### config.mk
export PLATFORM = asap7
export DESIGN_NAME = button_req_capture
export DESIGN_NICKNAME = d
export VERILOG_FILES = /design/src/rtl/button_req_capture.sv
export SDC_FILE = /design/constraint.sdc
export NUM_CORES = 1
export LEC_CHECK = 0
export CAP_MARGIN = 5
export CORE_MARGIN = 2.5
export CORE_UTILIZATION = 60
export CORNER = BC
export CTS_CLUSTER_DIAMETER = 30
export DETAILED_ROUTE_END_ITERATION = 6
export DONT_BUFFER_PORTS = 1
export PLACE_DENSITY = 0.75
export SYNTH_ARGS = -nofsm -noshare
export SYNTH_HDL_FRONTEND = slang
export SYNTH_SLANG_ARGS = --single-unit
export TNS_END_PERCENT = 1
### constraint.sdc
# times in ps, capacitances in fF
create_clock -name clk -period 147 [get_ports clk]
set_input_delay 14.7 -clock clk [delete_from_list [all_inputs] [get_ports clk]]
set_output_delay 14.7 -clock clk [all_outputs]
set_load 1 [all_outputs]
### src/rtl/button_req_capture.sv
// Four-button front end: synchronise, debounce, latch presses as pending requests,
// and offer them one at a time (bit 3 highest) over a valid/ready handshake.
module button_req_capture #(
  parameter int DEB_CYCLES = 4,
  parameter int DEB_W      = 3
) (
  input  logic       clk,
  input  logic       rst,
  input  logic [3:0] btn,
  input  logic       req_ready,
  output logic [3:0] req_onehot,
  output logic       req_valid,
  output logic [3:0] pending,
  output logic       overrun
);

  localparam logic [DEB_W-1:0] CNT_LAST = DEB_W'(DEB_CYCLES - 1);

  typedef enum logic {IDLE, OFFER} state_t;

  logic [3:0] sync1_reg;
  logic [3:0] sync2_reg;
  logic [3:0] deb_level;
  logic [3:0] rise;
  logic [3:0] pending_reg;
  logic [3:0] pending_next;
  logic [3:0] clr;
  logic       overrun_reg;
  logic       overrun_next;
  logic [3:0] top_pick;
  logic [3:0] req_onehot_reg;
  logic       req_valid_reg;
  state_t     state_reg;

  always_ff @(posedge clk or posedge rst) begin
    if (rst) begin
      sync1_reg <= '0;
      sync2_reg <= '0;
    end else begin
      sync1_reg <= btn;
      sync2_reg <= sync1_reg;
    end
  end

  genvar gi;
  generate
    for (gi = 0; gi < 4; gi++) begin : g_deb
      logic [DEB_W-1:0] cnt_reg;
      logic             deb_reg;

      always_ff @(posedge clk or posedge rst) begin
        if (rst) begin
          cnt_reg <= '0;
          deb_reg <= 1'b0;
        end else if (sync2_reg[gi] == deb_reg) begin
          cnt_reg <= '0;
        end else if (cnt_reg == CNT_LAST) begin
          deb_reg <= sync2_reg[gi];
          cnt_reg <= '0;
        end else begin
          cnt_reg <= cnt_reg + DEB_W'(1);
        end
      end

      assign deb_level[gi] = deb_reg;
      // True on exactly the edge where the debounced level flips 0->1.
      assign rise[gi] = ~deb_reg & sync2_reg[gi] & (cnt_reg == CNT_LAST);
    end
  endgenerate

  always_comb begin
    clr          = (state_reg == OFFER && req_ready) ? req_onehot_reg : 4'b0000;
    // A press landing on its own acceptance edge keeps the bit set and is not an overrun.
    pending_next = (pending_reg & ~clr) | rise;
    overrun_next = |(rise & pending_reg & ~clr);
  end

  always_comb begin
    top_pick = 4'b0000;
    if (pending_reg[3])      top_pick = 4'b1000;
    else if (pending_reg[2]) top_pick = 4'b0100;
    else if (pending_reg[1]) top_pick = 4'b0010;
    else if (pending_reg[0]) top_pick = 4'b0001;
  end

  always_ff @(posedge clk or posedge rst) begin
    if (rst) begin
      pending_reg <= '0;
      overrun_reg <= 1'b0;
    end else begin
      pending_reg <= pending_next;
      overrun_reg <= overrun_next;
    end
  end

  always_ff @(posedge clk or posedge rst) begin
    if (rst) begin
      state_reg      <= IDLE;
      req_onehot_reg <= '0;
      req_valid_reg  <= 1'b0;
    end else begin
      case (state_reg)
        IDLE: begin
          if (pending_reg != 4'b0000) begin
            req_onehot_reg <= top_pick;
            req_valid_reg  <= 1'b1;
            state_reg      <= OFFER;
          end
        end
        OFFER: begin
          if (req_ready) begin
            req_onehot_reg <= '0;
            req_valid_reg  <= 1'b0;
            state_reg      <= IDLE;
          end
        end
        default: begin
          req_onehot_reg <= '0;
          req_valid_reg  <= 1'b0;
          state_reg      <= IDLE;
        end
      endcase
    end
  end

  assign req_onehot = req_onehot_reg;
  assign req_valid  = req_valid_reg;
  assign pending    = pending_reg;
  assign overrun    = overrun_reg;

endmodule

==> results_dict.tcl, run 1 <==
set metrics [dict create \
    cts_buffer_depth 2 \
    maxCapViolations 0 \
    drt_iter0_markers 8 \
    grt_use_total 0.0373 \
    synth_top_area_share 0.608 \
    hold_viol_final 0 \
    grt_overflow_total 0 \
    ys_ff_latch 35 \
    die_w_microns 11.0 \
    clk_pin_slew_ps 21 \
    endpoint_kind "register" \
    fillCellCount 145 \
    synth_commonest_cells "DFFASRHQNx1, INVx1, AND2x2, AND3x1" \
    grt_busiest_layer "M3" \
    path_class "register to register" \
    largest_reg_flops 12 \
    place_inst 210 \
    htree_num_levels 2 \
    finalWirelength_microns 348 \
    final_cell_area_sq_um 27.0 \
    place_congestion 0.494 \
    rsz0062_at_grt "false" \
    setup_viol 0 \
    finClkSkew_ps 3.21 \
    seq_area_frac_synth 0.608 \
    clockRootBuffer "BUFx2" \
    nets 204 \
    max_freq_ghz 7.03 \
    grt_pass1_vias 1273 \
    ys_types 21 \
    period_share 0.968 \
    post-synth-top-count-cell "DFFASRHQNx1" \
    seqCellArea_sq_um 13.3 \
    leakagePower_nw 12.1 \
    start_util 0.648 \
    finalMaxSlewViolations 0 \
    cts_buffers 5 \
    cts_tree "built" \
    coreArea_sq_um 33.7 \
    postPlaceCellArea_sq_um 24.9 \
    final_layout_size_suffix_gt1_frac 0.367 \
    start_kind "register" \
    synth_largest_area_cell "DFFASRHQNx1" \
    dp_worst_setup_slack_ps 6.44 \
    hp-class "primary input to register" \
    p_per_area_nw_per_um2 45500 \
    max_slew_margin 0.760 \
    insertion_delay_ps 37 \
    num_io_pins 17 \
    port_buffers 0 \
    finalSetupTns_ps 0 \
    synthTopCellsByArea "DFFASRHQNx1, XOR2x2, INVx1" \
    cts.sinks 35 \
    ys.flop_type "DFFASRHQNx1" \
    ant_nets 0 \
    m4_usage 0.0291 \
    dpl.hpwl_microns 247 \
    dr.pass1.iters 2 \
    critPathMaxFanout 3 \
    avgSynthCellArea_sq_um 0.169 \
    antenna_cells 0 \
    use_m2 0.0707 \
    critPathArrivalTime_ps 175 \
    worstMarginPinSlew_ps 77.0 \
    power_mw 1.23 \
    ir_drop_v 0.0131 \
    die_height_microns 11.0 \
    drc_errors 0 \
    layout.cells.non_filler 238 \
    m3_usage 0.0716 \
    die_area_sq_um 122 \
    async_reset_ff_frac 1.00 \
    num_rows 21 \
    crit_required_ps 180 \
    grt_max_degree 36 \
    netlist_area_sq_um 21.8 \
    setup_ws_ps 4.72 \
    area_growth_pct 23.6 \
    yosys_warnings 1 \
    wl_per_cell_microns 1.46 \
    min_period_ps 142 \
    grt_pass1_wl_microns 587 \
    via_per_inst 5.71 \
    multi_input_area_sq_um 7.28 \
    num_vias 1358 \
    run_status "completed" \
    postSynthCellCount 129 \
]
-- worst max-delay path, cell delays in order (launching register included) --
cell and delay [ps]:
DFFASRHQNx1 54, NOR2x2 15, AND4x1 17, OA211x2 26, OR4x1 26
-- cell type report --
class,instances,share of cell area
sequential,35,0.492
clock buffer,6,0.0162
multi-input combinational,68,0.270
tap,42,0.0454
inverter,24,0.0400
tie,35,0.0568
timing repair buffer,28,0.0795
-- cells in the final DEF (no fill, tap or decap), drive strengths merged --
cell and instances:
INV 24, AND4 4, OA21 4, OR4 1, AND2 9, NOR2 4, OA211 8, DFFASRHQN 35
AND3 9, BUF 34, AO21 3, AO32 2, OR2 5, OAI21 1, NAND2 6, AOI21 4
TIEHI 35, XOR2 8
-- metal layers --
| metal | part of all wire | wire length [microns] | vias up |
|---|---|---|---|
| M1 | - | - | 512 |
| M2 | 0.34 | 117 | 761 |
| M3 | 0.49 | 172 | 71 |
| M4 | 0.13 | 46 | 14 |
| M5 | 0.032 | 11 | 0 |
| M6 | 0 | 0 | 0 |
| M7 | 0 | 0 | - |
-- power by group --
part | switching (mW) | internal [mW]
Combinational | 0.219 | 0.296
Sequential | 0.102 | 0.451
Clock | 0.104 | 0.0547
-- through the flow --
| step | utilization | hold WS [ps] |
|---|---|---|
| 5_1_grt | 0.800 | 6.38 |
| 2_1_floorplan | - | 4.73 |
| 6_report | 0.800 | 8.44 |
| 3_5_place_dp | 0.739 | 4.82 |
| 4_1_cts | 0.796 | 1.27 |
| 3_3_place_gp | 0.739 | 4.82 |
-- worst paths after layout --
kind | start | endpoint | slack (ps) | depth (start not counted)
setup / recovery | g_deb[2].cnt_reg[1] | overrun | 5 | 4
hold / removal | req_ready | state_reg | 8 | 4
setup reg to reg | g_deb[2].cnt_reg[1] | overrun | 5 | 4
hold reg to reg | sync1_reg[0] | sync2_reg[0] | 29 | 1
max in group asynchronous | rst | g_deb[3].cnt_reg[2] | 112 | 4
min in group asynchronous | rst | req_onehot[2] | 11 | 4
-- cell families (layout without fill, tap and decap cells) --
family / count (synthesis) / after routing / synth area share
AO/OA/AOI/OAI: 22 / 22 / 0.111
XOR/XNOR: 8 / 8 / 0.0588
buffers and inverters: 25 / 58 / 0.0561
flip-flops: 35 / 35 / 0.608
other: 1 / 35 / 0.00201
AND/OR/NAND/NOR: 38 / 38 / 0.164
-- repair_timing --
action / in CTS / in global routing
resized for setup: 0 / 0
setup buffers: 0 / 1
setup endpoints to repair: 0 / 1
endpoints found under the hold margin: 42 / 11
hold buffers: 20 / 1
No activity file was read; power rests on OpenSTA's default activity.
==> run 2, diff against run 1 <==
SETUP_SLACK_MARGIN = 40.0   (was unset)
==> results_dict.tcl, run 2 (synthesis gave the netlist of run 1 again) <==
set metrics [dict create \
    max_freq_ghz 7.40 \
    r2r-start "pending[1]" \
    dr.pass1.iters 2 \
    ir_drop_v 0.0128 \
    dp_worst_setup_slack_ps 6.44 \
    r2r_slack_ps 12 \
    via_per_inst 5.59 \
    num_rows 21 \
    hp-start "req_ready" \
    finalMaxSlewViolations 0 \
    rsz0062_at_grt "true" \
    mostFrequentLayoutCells "DFFASRHQNx1, TIEHIx1, BUFx2" \
    wl_per_cell_microns 1.46 \
    seqCellArea_sq_um 13.3 \
    leakagePower_nw 12.8 \
    largest_reg_flops 12 \
    cp-endpoint "req_onehot[3]" \
    fin_hold_ws_ps 8.18 \
    setup_ws_ps 11.9 \
    critPathArrivalTime_ps 158 \
    clk_pin_slew_ps 20 \
    maxCapViolations 0 \
    finalWirelength_microns 357 \
    critPathMaxFanout 5 \
    place_congestion 0.494 \
    start_util 0.648 \
    nets 211 \
    area_growth_pct 26.5 \
    fillCellCount 140 \
    die_w_microns 11.0 \
    coreArea_sq_um 33.7 \
    startpoint "pending[1]" \
    run_status "completed" \
    grt_pass1_wl_microns 608 \
    hp-class "primary input to register" \
    drc_errors 0 \
    port_buffers 0 \
    htree_num_levels 2 \
    start_kind "register" \
    die_height_microns 11.0 \
    grt_max_degree 36 \
    crit_required_ps 170 \
    layout.cells.non_filler 245 \
    dpl.hpwl_microns 247 \
    setup_viol 0 \
    p_per_area_nw_per_um2 45600 \
    die_area_sq_um 122 \
    num_io_pins 17 \
    final_layout_size_suffix_gt1_frac 0.394 \
    grt_overflow_total 0 \
    cts.sinks 35 \
    clockRootBuffer "BUFx2" \
    num_vias 1369 \
    path_class "register to register" \
    multi_input_area_sq_um 7.29 \
    finalSetupTns_ps 0 \
    endpoint_kind "register" \
    reg2regPathDepth 4 \
    worstMarginPinSlew_ps 77.7 \
    hold_viol_final 0 \
    ant_nets 0 \
    finClkSkew_ps 3.41 \
    min_period_ps 135 \
    period_share 0.919 \
    r2r_end "req_onehot[3]" \
    drt_iter0_markers 5 \
    cts_buffers 5 \
    max_slew_margin 0.757 \
    cts_buffer_depth 2 \
    antenna_cells 0 \
    insertion_delay_ps 37 \
    cts_tree "built" \
    place_inst 210 \
    grt_pass1_vias 1332 \
    grt_use_total 0.0385 \
]
-- run 2: where the power goes --
group          switching (mW)  leakage [nW]  internal (mW)
combinational           0.235          8.57          0.320
clock                   0.105         0.261         0.0547
sequential             0.0925          3.94          0.451
-- run 2: cell type report --
type,count,share of cell area
clock buffers,6,0.0159
inverters,24,0.0391
well taps,42,0.0444
flip-flops and latches,35,0.481
multi-input cells,68,0.264
tie cells,35,0.0555
repair buffers,35,0.0999
-- run 2: through the flow --
step | instance area (sq um) | util | total power [mW]
floorplan | 23.3 | - | 0.967
global placement | 24.9 | 0.739 | 1.04
detailed placement | 24.9 | 0.739 | 1.05
CTS | 27.4 | 0.814 | 1.26
global route | 27.6 | 0.819 | 1.31
finish | 27.6 | 0.819 | 1.26
-- run 2: metal layers --
layer | vias to the layer above | wire length, microns | global-route usage
M1 | 526 | - | -
M2 | 755 | 118 | 0.0733
M3 | 72 | 180 | 0.0751
M4 | 16 | 45 | 0.0284
M5 | 0 | 11 | 0.0127
M6 | 0 | 0 | 0
M7 | - | 0 | 0
-- run 2: worst min-delay path by stage --
stage / end / slack [ps] / depth (start not counted)
floorplan: sync1_reg[0] / 5 / 0
global placement: sync1_reg[2] / 5 / 0
detailed placement: sync1_reg[0] / 5 / 0
CTS: sync1_reg[2] / 1 / 3
global route: state_reg / 7 / 4
finish: req_valid / 8 / 4
-- run 2: critical path: stages, from the launching register on --
cell and delay, ps:
DFFASRHQNx1 49, AND3x1 20, AO21x2 20, AND3x1 19
AO21x1 12
-- run 2: repair_timing --
item,4_1_cts,5_1_grt
gates resized for setup,1,0
pin swaps,4,2
setup endpoints to repair,35,34
hold buffers,20,1
setup buffers,7,1
endpoints found under the hold margin,42,11
